`src/rtl/hc_pkg.sv`:
```
// Shared constants and FSM encoding for the hc148 priority encoder and the CPU-side logic that reuses it.
package hc_pkg;
  localparam int WIDTH = 8;
  localparam int IDX_W = 3;
  localparam logic [2:0] EN_ACTIVE = 3'b111;

  typedef enum logic {
    ST_IDLE  = 1'b0,
    ST_OFFER = 1'b1
  } state_e;
endpackage

```
`src/rtl/hc148_enc_if.sv`:
```
// Request/offer bus between peripheral strobes, the hc148 encoder and its consumer.
interface hc148_enc_if;
  import hc_pkg::*;

  logic [2:0]       enable;
  logic [WIDTH-1:0] req;
  logic [WIDTH-1:0] mask;
  logic             ack;
  logic [IDX_W-1:0] code;
  logic             valid;
  logic [WIDTH-1:0] pending;
  logic             any;

  modport master (
    output enable, req, mask, ack,
    input  code, valid, pending, any
  );

  modport slave (
    input  enable, req, mask, ack,
    output code, valid, pending, any
  );
endinterface

```
`src/rtl/hc148_prio.sv`:
```
// Combinational 8->3 highest-set-bit encoder with a found flag.
module hc148_prio
  import hc_pkg::*;
(
  input  logic [WIDTH-1:0] i_vec,
  output logic [IDX_W-1:0] o_idx,
  output logic             o_found
);

  always_comb begin
    o_idx   = '0;
    o_found = 1'b0;
    // Ascending scan so the highest set bit is the last assignment.
    for (int i = 0; i < WIDTH; i++) begin
      if (i_vec[i]) begin
        o_idx   = IDX_W'(i);
        o_found = 1'b1;
      end
    end
  end

endmodule

```
`src/rtl/hc148_enc.sv`:
```
// Registered priority encoder: rising-edge capture into a sticky pending register,
// highest unmasked pending line offered as a code and held until acknowledged.
module hc148_enc
  import hc_pkg::*;
(
  input  logic        clk,
  input  logic        rst,
  hc148_enc_if.slave  bus
);

  logic [WIDTH-1:0] r_req_q;
  logic [WIDTH-1:0] r_pending;
  logic [IDX_W-1:0] r_code;
  logic             r_valid;
  state_e           r_state;

  logic             w_en;
  logic [WIDTH-1:0] w_edge;
  logic [WIDTH-1:0] w_clr;
  logic [WIDTH-1:0] w_elig;
  logic [IDX_W-1:0] w_idx;
  logic             w_found;

  assign w_en   = (bus.enable == EN_ACTIVE);
  assign w_edge = w_en ? (bus.req & ~r_req_q) : '0;
  assign w_clr  = (r_valid && bus.ack) ? (WIDTH'(1) << r_code) : '0;
  assign w_elig = r_pending & bus.mask;

  hc148_prio u_prio (
    .i_vec   (w_elig),
    .o_idx   (w_idx),
    .o_found (w_found)
  );

  always_ff @(posedge clk) begin
    if (rst) begin
      r_req_q   <= '0;
      r_pending <= '0;
    end else begin
      r_req_q   <= bus.req;
      // OR-ing the edge after the clear lets a same-cycle re-rise survive the ack.
      r_pending <= (r_pending & ~w_clr) | w_edge;
    end
  end

  always_ff @(posedge clk) begin
    if (rst) begin
      r_state <= ST_IDLE;
      r_code  <= '0;
      r_valid <= 1'b0;
    end else begin
      case (r_state)
        ST_IDLE: begin
          if (w_en && w_found) begin
            r_code  <= w_idx;
            r_valid <= 1'b1;
            r_state <= ST_OFFER;
          end
        end
        ST_OFFER: begin
          if (bus.ack) begin
            r_valid <= 1'b0;
            r_state <= ST_IDLE;
          end
        end
        default: begin
          r_valid <= 1'b0;
          r_state <= ST_IDLE;
        end
      endcase
    end
  end

  assign bus.code    = r_code;
  assign bus.valid   = r_valid;
  assign bus.pending = r_pending;
  assign bus.any     = |w_elig;

endmodule

```
`src/flat_wrapper.sv`:
```
// flat-port wrapper written by rule: the top's interface ports become plain ports
module hc148_enc_flat import hc_pkg::*;
  (clk, rst, bus_enable, bus_req, bus_mask, bus_ack, bus_code, bus_valid, bus_pending, bus_any);
  hc148_enc_if bus_i ();
  input  logic clk;
  input  logic rst;
  input wire logic [$bits(bus_i.enable)-1:0] bus_enable;
  input wire logic [$bits(bus_i.req)-1:0] bus_req;
  input wire logic [$bits(bus_i.mask)-1:0] bus_mask;
  input wire logic [$bits(bus_i.ack)-1:0] bus_ack;
  output wire logic [$bits(bus_i.code)-1:0] bus_code;
  output wire logic [$bits(bus_i.valid)-1:0] bus_valid;
  output wire logic [$bits(bus_i.pending)-1:0] bus_pending;
  output wire logic [$bits(bus_i.any)-1:0] bus_any;
  assign bus_i.enable = bus_enable;
  assign bus_i.req = bus_req;
  assign bus_i.mask = bus_mask;
  assign bus_i.ack = bus_ack;
  assign bus_code = bus_i.code;
  assign bus_valid = bus_i.valid;
  assign bus_pending = bus_i.pending;
  assign bus_any = bus_i.any;
  hc148_enc u_core (.clk(clk), .rst(rst), .bus(bus_i));
endmodule
```
`config.mk`:
```
export PLATFORM = ihp-sg13g2
export DESIGN_NAME = hc148_enc_flat
export DESIGN_NICKNAME = d
export VERILOG_FILES = /design/src/rtl/hc_pkg.sv /design/src/rtl/hc148_enc_if.sv /design/src/rtl/hc148_prio.sv /design/src/rtl/hc148_enc.sv /design/src/flat_wrapper.sv
export SDC_FILE = /design/constraint.sdc
export NUM_CORES = 1
export LEC_CHECK = 0
export BUFFER_PORTS_ARGS = -buffer_cell sg13g2_buf_2
export CAP_MARGIN = 5
export CORE_MARGIN = 25
export CORE_UTILIZATION = 40
export CTS_CLUSTER_SIZE = 5
export DETAILED_ROUTE_END_ITERATION = 12
export GPL_TIMING_DRIVEN = 0
export PLACE_DENSITY = 0.75
export SYNTH_ARGS = -nofsm -noshare
export SYNTH_HDL_FRONTEND = slang
export SYNTH_SLANG_ARGS = --single-unit
```
`constraint.sdc`:
```
create_clock -name clk -period 2.2 [get_ports clk]
set_input_delay 0.44 -clock clk [delete_from_list [all_inputs] [get_ports clk]]
set_output_delay 0.44 -clock clk [all_outputs]
set_load 0.02 [all_outputs]
```
Word-level counts from Yosys, hierarchy flattened
Cells that the tools add are included.

word-level totals
  flip-flop bits (word level) = 21
  input bits = 22
  output and inout bits = 13
  logic and storage cells = 44

cells by class
  eq/ne operators = 3
  shifts and indexed selects = 1
  mux-type cells = 23
  bitwise logic cells = 7
  reductions and logical operators = 5

operators by type and width
  operator               count
  $and A8 B8 Y8          3
  $mux W3                6
  $mux W8                2
  $not A8 Y8             2
  $mux W1                13
  $or A8 B8 Y8           1
  $reduce_or A8 Y1       1
  $shl A1 B3 Y8 const A  1
  $pmux W1 S2            2
  $reduce_and A2 Y1      2
  $eq A3 B3 Y1 const B   1
  $logic_and A1 B1 Y1    2
  $ne A2 B1 Y1 const B   1
  $ne A2 B2 Y1 const B   1
  $not A1 Y1             1

Depth between registers and ports, before layout
Gate-level depths: netlist (run 1).

  word-level depth = 12
  mapped depth = 5
  depth with buffers taken out = 4

By module
A second synthesis (run 1) with hierarchy kept.

unflattened totals
  cell total of the unflattened synthesis = 115
  area total of the unflattened synthesis = 1,912.4 µm²

by module, submodules not included
  module      instances  cells an instance  area each (µm²)  seq. area each (µm²)
  hc148_enc   1          103                1,798.1          1,028.8
  hc148_prio  1          12                 114.3            0.0

Worst setup path before layout (run 1)
OpenSTA, ideal clock, no wires.

  path kind = input-to-output
  start = input bus_mask[7]
  end = output bus_any
  arrival = 892 ps
  data required time = 1,760 ps
  setup slack = 868 ps
  cell stages on the path = 2
  path buffers = 0
  path through = a22oi_1 nand4_1

on the way
  word-level cells in the longest chain between the ends = 2

RTL lines
  what              line                RTL
  start, declared   flat_wrapper.sv:9   input wire logic [$bits(bus_i.mask)-1:0] bus_mask;
  $and A8 B8 Y8     hc148_enc.sv:27     assign w_elig = r_pending & bus.mask;
  $reduce_or A8 Y1  hc148_enc.sv:77     assign bus.any = |w_elig;
  end, declared     flat_wrapper.sv:14  output wire logic [$bits(bus_i.any)-1:0] bus_any;

Every way passes these cells.

Worst setup path in the final report (run 1)
  start = input bus_mask[6]
  end = output bus_any

Same word-level chain as after synthesis.

==> run metrics, run 1 <==
Iteration-0 DRC Markers 64; clk_skew approximately 0.0028 ns; worst setup path category in2out; largest net degree at the start of global routing 9; Unique masters post-synth 20; Final ANT Viol Nets 0; Die ar. 13,800 um^2; TAP cells 0; Avg Cell Area, Syn roughly 18 um^2; peak supply drop 2.07 mV; Least-Margin Pin Slew 0.231 ns; number of fill cells 250; First-pass DRT Iterations 4; FF+latch area roughly 1000 um^2; final core utilization between 50% and 60%; max incr delay on CP roughly 0.25 ns; max-fanout violation count 0; GPL Wtd Cong 0.516; DR WL/cell 24.2 um; CP dominant cell by count buf_2; Clock Latency Late Sink ~0.2 ns; via count 873; Metal4 wire len roughly 130 um; sequential share of the synthesized area roughly 56%; final setup vio count 0; H-tree depth 2; post_cts resized 0; Critical Path Fanout Max 4; clk sinks 21; Nets 189; GRT Total Usage between 4 and 5%; hpwl dp roughly 3300 um; vias in the first global route between 900 and 1k; status finished, final reports clean; RSZ-0062 raised after global routing no; first-pass GRT wire length 6270 um; Fin Setup TNS 0 ns; power density over the cells just over 300 nW/um^2; Metal2 wire length between 2000 and 2500 um; max_slew headroom 90.8%; IO buf count 33; CP Buf/Inv Count 2; CTS tree built; CP cell instances buf_2 -> a22oi_1 -> nand4_1 -> buf_2; Req. time, crit path 1.76 ns; crit start category primary input; via/cell ratio roughly 5.2; die height approximately 120 um; # hold bufs at CTS 0; die span in x roughly 120 um; Syn Inst Count ~100; critical path data arrival time 1.06 ns; fmax 668 MHz; DR WL Metal3 between 1500 and 2000 um; endpoints failing hold 0; final wirelength about 4100 um; register bit total from synthesis 21; post-CTS setup buffers 0; CTS clk-pin slew, worst paths 0.06 ns; area of the core 4290 um^2; num rows 17; clk buf depth 2; crit path time final between 1 and 1.5 ns; Critical Path Sink Type primary output; cell family with most CP delay simple AND/OR/NAND/NOR gates; clk root buf buf_2; Ys Warns 1; Top Layer Used Metal4; highest-delay cell along the critical path nand4_1; Ports 35; antenna cells 0; share of cells above drive strength 1 23.8%; crit share post-route approximately 68%; initial antenna violation count 0; drt drc 0; Starting Density 42.6%; gr ovfl total 0; leakage 130 nW; CTS buffer count 5; max_cap viols 0; synthesized cell area about 1800 um^2; Slew Viols, Final 0; area of the multi-input gates approximately 760 um^2; area growth from synthesis to layout 28.9%; Hold Crit Class reg2reg
final timing paths:
path	slack [ns]	end	cells past startpoint	startpoint
setup / recovery	0.70	bus_any	4	bus_mask[6]
hold / removal	0.32	u_core.r_state	2	u_core.r_state
setup reg to reg	1.19	u_core.bus.code[2]	4	u_core.bus.pending[6]
hold reg to reg	0.32	u_core.r_state	2	u_core.r_state
synth_stat cells:
master	n	area, um^2
a21o_1	1	12.7
a21oi_1	5	45.4
a221oi_1	1	14.5
a22oi_1	5	54.2
and2_1	1	9.07
buf_1	3	21.8
buf_2	1	9.07
dfrbpq_1	21	1030
mux2_1	2	36.3
nand2_1	6	43.5
nand2_2	1	10.9
nand2b_1	13	118
nand3_1	2	18.1
nand3b_1	5	63.5
nand4_1	1	10.9
nor2_1	1	7.26
nor2b_1	16	145
o21ai_1	16	145
or3_1	2	25.4
tiehi	1	7.26
sequential cells by signal (all words and copies together) (netlist names):
signal              flops
u_core.bus.code         3
u_core.bus.valid        1
u_core.bus.pending      8
u_core.r_req_q          8
u_core.r_state          1
power breakdown:
group          internal [mW]  total [mW]  switching [mW]
combinational         0.0272      0.0568          0.0296
clock                 0.0494       0.133          0.0830
sequential             0.526       0.530         0.00394
tightest hold or removal path, delay by kind of cell, from the launching register on:
family | cells | cell delay [ns]
flops | 1 | 0.20
compound gates | 1 | 0.05
simple gates | 1 | 0.04
placed cells by master (no fill, tap or decap), types with 3 or more instances in the layout:
master	netlist	final
dfrbpq_1	21	21
a21oi_1	5	5
nand3b_1	5	5
o21ai_1	16	16
buf_2	1	39
inv_1	0	3
buf_1	3	6
nor2b_1	16	16
nand2b_1	13	13
a22oi_1	5	5
tiehi	1	21
nand2_1	6	6
routing by layer:
metal / vias up / track usage [%]
Metal1: 482 / -
Metal2: 362 / 11.9
Metal3: 29 / 6.06
Metal4: 0 / 0.0673
Metal5: - / 0
logic make-up (layout without fill, tap and decap cells):
logic type	Yosys count	in the layout	synth area share [%]
and+or+nand+nor	48	48	24.7
other	1	21	0.397
buffers and inverters	4	48	1.69
AOI/OAI and AO/OA	28	28	14.9
muxes	2	2	1.99
DFF	21	21	56.3
stage by stage:
| stage | power, mW | hold WS (ns) | setup WS, ns | instances | instance area, um^2 |
|---|---|---|---|---|---|
| after floorplan | 0.569 | 0.293 | 0.868 | 124 | 1970 |
| after global placement | 0.593 | 0.302 | 0.720 | 157 | 2270 |
| after detailed placement | 0.596 | 0.306 | 0.700 | 160 | 2290 |
| after CTS | 0.725 | 0.325 | 0.697 | 168 | 2360 |
| after global routing | 0.747 | 0.349 | 0.612 | 168 | 2360 |
| final | 0.719 | 0.324 | 0.703 | 168 | 2360 |
cell type report:
cell class                      count  area share (%)
Clock buffer                        5            1.93
Clock inverter                      3           0.693
Multi-Input combinational cell     78            32.3
Sequential cell                    21            43.7
Buffer                              4            1.31
Tie cell                           21            6.47
Timing Repair Buffer               36            13.6
Note: power is estimated with default switching activity, not from simulation.
==> inputs of run 2 (changes only) <==
Settings changed: PLACE_DENSITY 0.75 to 0.78.
Clock period 2.2 ns to 1.3 ns, I/O delays scaled along.
==> run metrics, run 2 (synthesis gave the netlist of run 1 again) <==
Hold Crit Class in2reg (was reg2reg); gr ovfl total 0 (unchanged); Hold Path Sink u_core.r_req_q[3] (was u_core.r_state); Fin Setup TNS 0 ns (unchanged); DR WL/cell 23.5 um (was 24.2 um); DR WL Metal3 1780 um (was 1650 um); Req. time, crit path 1.04 ns (was 1.76 ns); via/cell ratio 5.34 (was 5.20); combinational power share 8.0% (was 7.9%); clk buf depth 2 (unchanged); Reg power frac 73.3% (was 73.7%); H-tree depth 2 (unchanged); crit share post-route between 90% and 100%; WHS Path Cells 2 (unchanged); die height 118 um (unchanged); max-fanout violation count 0 (unchanged); number of fill cells 250 (unchanged); worst setup path category reg2out (was in2out); cell internal pwr 1.02 mW (was 603 uW); Ports 35 (unchanged); Reg2Reg Depth 5 (was 4); switch share 16.5% (was 16.2%); Least-Margin Pin Slew 0.187 ns (was 0.231 ns); final wirelength 3970 um (was 4060 um); GPL Wtd Cong 0.500 (was 0.516); initial antenna violation count 0 (unchanged); crit path time final 1.19 ns; Die ar. 13,800 um^2 (unchanged); area growth from synthesis to layout 29.3% (was 28.9%); Critical Path Fanout Max 5 (was 4); share of cells above drive strength 1 23.7% (was 23.8%); status finished, final reports clean (unchanged); crit start category flop (was primary input); final setup vio count 0 (unchanged); commonest non-fill, non-tap cell in the layout buf_2 (unchanged); Starting Density 42.6% (unchanged); vias in the first global route 964 (was 933); TAP cells 0 (unchanged); r2r setup slk 0.24 ns (was 1.19 ns); Clock Latency Late Sink 0.20 ns (about the same); worst hold slack 0.215 ns (was 0.324 ns); Reg-to-Reg End u_core.bus.code[2] (unchanged); Nets 190 (was 189); largest net degree at the start of global routing 9 (unchanged); Metal2 wire length 2050 um (was 2290 um); drt drc 0 (unchanged); clk sinks 21 (unchanged); First-pass DRT Iterations 4 (unchanged); Slew Viols, Final 0 (unchanged); first-pass GRT wire length 6120 um (was 6270 um); power density over the cells 517 nW/um^2 (was 305 nW/um^2); die span in x 118 um (unchanged); IO buf count 33 (unchanged); via count 902 (was 873); FF-to-FF Start u_core.bus.pending[6] (unchanged); clk_skew 0.00970 ns (was 0.00282 ns); commonest non-fill, non-tap cells in the layout buf_2 (39), dfrbpq_1 (21), tiehi (21) (unchanged); hold_sp bus_req[3] (was u_core.r_state); max_cap viols 0 (unchanged); Inst Count DP 160 (unchanged); max_slew headroom 92.5% (was 90.8%); peak supply drop 3.64 mV (was 2.07 mV); Metal4 wire len 139 um (was 125 um); leakage 129 nW (was 130 nW); area of the core 4290 um^2 (unchanged); CTS clk-pin slew, worst paths 0.07 ns (was 0.06 ns); Final ANT Viol Nets 0 (unchanged); clk root buf buf_2 (unchanged); CTS tree built (unchanged); total power 1.22 mW (was 719 uW); post_cts resized 0 (unchanged); hpwl dp 3290 um (was 3330 um); critical path data arrival time 0.93 ns (was 1.06 ns); final std cells w/o fill 169 (was 168); clock share of power 18.7% (was 18.4%); antenna cells 0 (unchanged); CTS buffer count 5 (unchanged); sw power 202 uW (was 116 uW); num rows 17 (unchanged); RSZ-0062 raised after global routing no (unchanged); Critical Path Sink Type primary output (unchanged); endpoints failing hold 0 (unchanged); Iteration-0 DRC Markers 59 (was 64); GRT Total Usage 4.24% (was 4.32%); fmax roughly 840 MHz
==> run 2: cell types whose count changed in the layout (fill, tap and decap cells not counted), sizes merged <==
cell | before | now
buf | 45 | 46
==> run 2: repair_timing <==
action	CTS	global route
pin swaps	1	1
endpoints found under the hold margin	0	0
setup endpoints to repair	1	1
setup buffers	0	1
gates cloned	0	0
hold buffers	0	0
==> run 2: worst max-delay path, cell delays in order, from the launching register on <==
cell	delay, ns
dfrbpq_1	0.24
a22oi_1	0.16
nand4_1	0.19
buf_2	0.14
==> run 2: worst max path at each step <==
stage / start / to / slack [ns] / cells after the start
finish: u_core.bus.pending[6] / bus_any / 0.11 / 3
global route: u_core.bus.pending[6] / bus_any / 0.01 / 3
CTS: u_core.bus.pending[6] / bus_any / 0.007 / 3
detailed placement: bus_enable[0] / u_core.bus.code[2] / 0.1 / 7
global placement: bus_mask[6] / bus_any / 0.16 / 4
floorplan: bus_mask[7] / u_core.bus.code[1] / 0.18 / 4
==> run 2: area by class of cell <==
cell class / count / area [um^2] / share of cell area, %
sequential: 21 / 1030 / 43.5
multi-input combinational: 78 / 760 / 32.2
timing repair buffer: 37 / 328 / 13.9
tie: 21 / 152 / 6.45
clock buffer: 5 / 45.4 / 1.92
buffer: 4 / 30.8 / 1.31
clock inverter: 3 / 16.3 / 0.691
==> run 2: metrics by stage <==
| stage | instance area (um^2) | setup slack [ns] | utilization (%) |
|---|---|---|---|
| 2_1_floorplan | 1970 | 0.178 | - |
| 3_5_place_dp | 2290 | 0.0967 | 53.5 |
| 3_3_place_gp | 2270 | 0.162 | 53.0 |
| 6_report | 2360 | 0.109 | 55.1 |
| 5_1_grt | 2360 | 0.0100 | 55.1 |
| 4_1_cts | 2360 | 0.00717 | 54.9 |
==> run 2: per-layer routing <==
layer   up-vias  global-route usage [%]  part of all wire, %
Metal1      484                       -                    -
Metal2      393                    10.4                   52
Metal3       25                    6.84                   45
Metal4        0                   0.101                  3.5
Metal5        -                       0                    0
==> run 2: power by group through the flow <==
stage / clock [mW] / sequential (mW) / combinational (mW)
2_1_floorplan: 0 / 0.915 / 0.0483
3_3_place_gp: 0 / 0.912 / 0.0914
3_5_place_dp: 0 / 0.913 / 0.0960
4_1_cts: 0.237 / 0.896 / 0.0962
5_1_grt: 0.265 / 0.895 / 0.109
6_report: 0.228 / 0.896 / 0.0978
==> inputs of run 3 (changes only) <==
Settings changed: BUFFER_PORTS_ARGS -buffer_cell sg13g2_buf_2 to -buffer_cell sg13g2_buf_4.
==> run metrics, run 3 (synthesis gave the netlist of run 1 again) <==
vias in the first global route 977 (was 964); Die ar. 13,800 um^2 (unchanged); clk sinks 21 (unchanged); final core utilization 59.5% (was 55.1%); clk_skew 0.00544 ns (was 0.00970 ns); Least-Margin Pin Slew 0.179 ns (was 0.187 ns); endpoints failing hold 0 (unchanged); DR WL Metal3 1700 um (was 1780 um); commonest non-fill, non-tap cell in the layout buf_4 (was buf_2); highest-delay cell along the critical path dfrbpq_1 (unchanged); Nets 191 (was 190); critical path data arrival time 0.90 ns (was 0.93 ns); number of fill cells 248 (was 250); Metal4 wire len 52 um (was 139 um); Ports 35 (unchanged); Hold Crit Class in2reg (unchanged); CP Buf/Inv Count 2 (was 1); initial antenna violation count 0 (unchanged); clk root buf buf_2 (unchanged); Slew Viols, Final 0 (unchanged); DR WL/cell 24.6 um (was 23.5 um); Fin Setup TNS 0 ns (unchanged); CTS clk-pin slew, worst paths 0.07 ns (about the same); total power 1.24 mW (was 1.22 mW); gr ovfl total 0 (unchanged); Starting Density 42.6% (unchanged); Critical Path Fanout Max 4 (was 5); crit path time final 1.16 ns (was 1.19 ns); peak supply drop 3.65 mV (was 3.64 mV); max incr delay on CP 0.22 ns (was 0.24 ns); die height 118 um (unchanged); GRT Total Usage 4.50% (was 4.24%); first-pass GRT wire length 6610 um (was 6120 um); Final ANT Viol Nets 0 (unchanged); largest net degree at the start of global routing 9 (unchanged); power density over the cells 487 nW/um^2 (was 517 nW/um^2); post_cts resized 0 (unchanged); H-tree depth 2 (unchanged); TAP cells 0 (unchanged); status finished, final reports clean (unchanged); GPL Wtd Cong 0.500 (about the same); final setup vio count 0 (unchanged); Iteration-0 DRC Markers 82 (was 59); max_cap viols 0 (unchanged); cell family with most CP delay flip-flops (unchanged); pre-CTS setup slack 0.0897 ns (was 0.0967 ns); Critical Path Sink Type primary output (unchanged); CTS buffer count 5 (unchanged); crit start category flop (unchanged); antenna cells 0 (unchanged); die span in x 118 um (unchanged); Req. time, crit path 1.04 ns (about the same); clk buf depth 2 (unchanged); worst setup path category reg2out (unchanged); share of cells above drive strength 1 24.1% (was 23.7%); Clock Latency Late Sink 0.20 ns (about the same); area growth from synthesis to layout 39.6% (was 29.3%); fmax 860 MHz (was 839 MHz); via/cell ratio 5.21 (was 5.34); First-pass DRT Iterations 4 (unchanged); max_slew headroom 92.9% (was 92.5%); via count 886 (was 902); num rows 17 (unchanged); CTS tree built (unchanged); worst hold slack 0.215 ns (about the same); IO buf count 33 (unchanged); area of the core 4290 um^2 (unchanged); Area after DPL 2470 um^2 (was 2290 um^2); crit share post-route 89.4% (was 91.6%); Metal2 wire length 2430 um (was 2050 um); max-fanout violation count 0 (unchanged); hpwl dp 3470 um (was 3290 um); CP cell instances a22oi_1 -> nand4_1 -> buf_2 -> buf_4 (was a22oi_1 -> nand4_1 -> buf_2); commonest non-fill, non-tap cells in the layout buf_4 (33), dfrbpq_1 (21), tiehi (21) (was buf_2 (39), dfrbpq_1 (21), tiehi (21)); final std cells w/o fill 170 (was 169); post-route cell area 2550 um^2 (was 2360 um^2); crit path setup slack, layout 0.137 ns (was 0.109 ns); Inst Count DP 160 (unchanged); RSZ-0062 raised after global routing no (unchanged); drt drc 0 (unchanged); leakage 121 nW (was 129 nW); final wirelength 4180 um (was 3970 um)
## run 3: worst reg2reg max path, delay by kind of cell (launching register included)
family | cells | stage delay [ns]
compound gates | 3 | 0.29
flops | 1 | 0.22
buf+inv | 2 | 0.20
simple gates | 1 | 0.14
## run 3: path summary, 6_finish.rpt
kind,depth (start not counted),endpoint,slack (ns),start
setup reg to reg,6,u_core.bus.code[0],0.34,u_core.bus.pending[4]
hold reg to reg,2,u_core.bus.pending[2],0.32,u_core.r_req_q[2]
hold / removal,2,u_core.r_req_q[5],0.22,bus_req[5]
setup / recovery,4,bus_any,0.14,u_core.bus.pending[4]
## run 3: routing by layer
| layer | track usage [%] | part of all wire [%] | up-vias |
|---|---|---|---|
| Metal3 | 6.58 | 41 | 18 |
| Metal1 | - | - | 490 |
| Metal4 | 0 | 1.2 | 0 |
| Metal2 | 12.1 | 58 | 378 |
| Metal5 | 0 | 0 | - |
## run 3: final cells by class
type,count,area (um^2),share of cell area [%]
Buffer,4,30.8,1.21
Clock buffer,5,45.4,1.78
Multi-Input combinational cell,78,760,29.8
Sequential cell,21,1030,40.3
Timing Repair Buffer,38,517,20.3
Tie cell,21,152,5.97
Clock inverter,3,16.3,0.640
## run 3: power by group
group          switching (mW)  total [mW]  internal (mW)
clock network           0.142       0.226         0.0838
registers             0.00757       0.897          0.890
logic                  0.0521       0.119         0.0666
## run 3: what timing repair did
action                                  CTS  global route
hold buffers                              0             0
setup buffers                             0             2
endpoints found under the setup margin    0             1
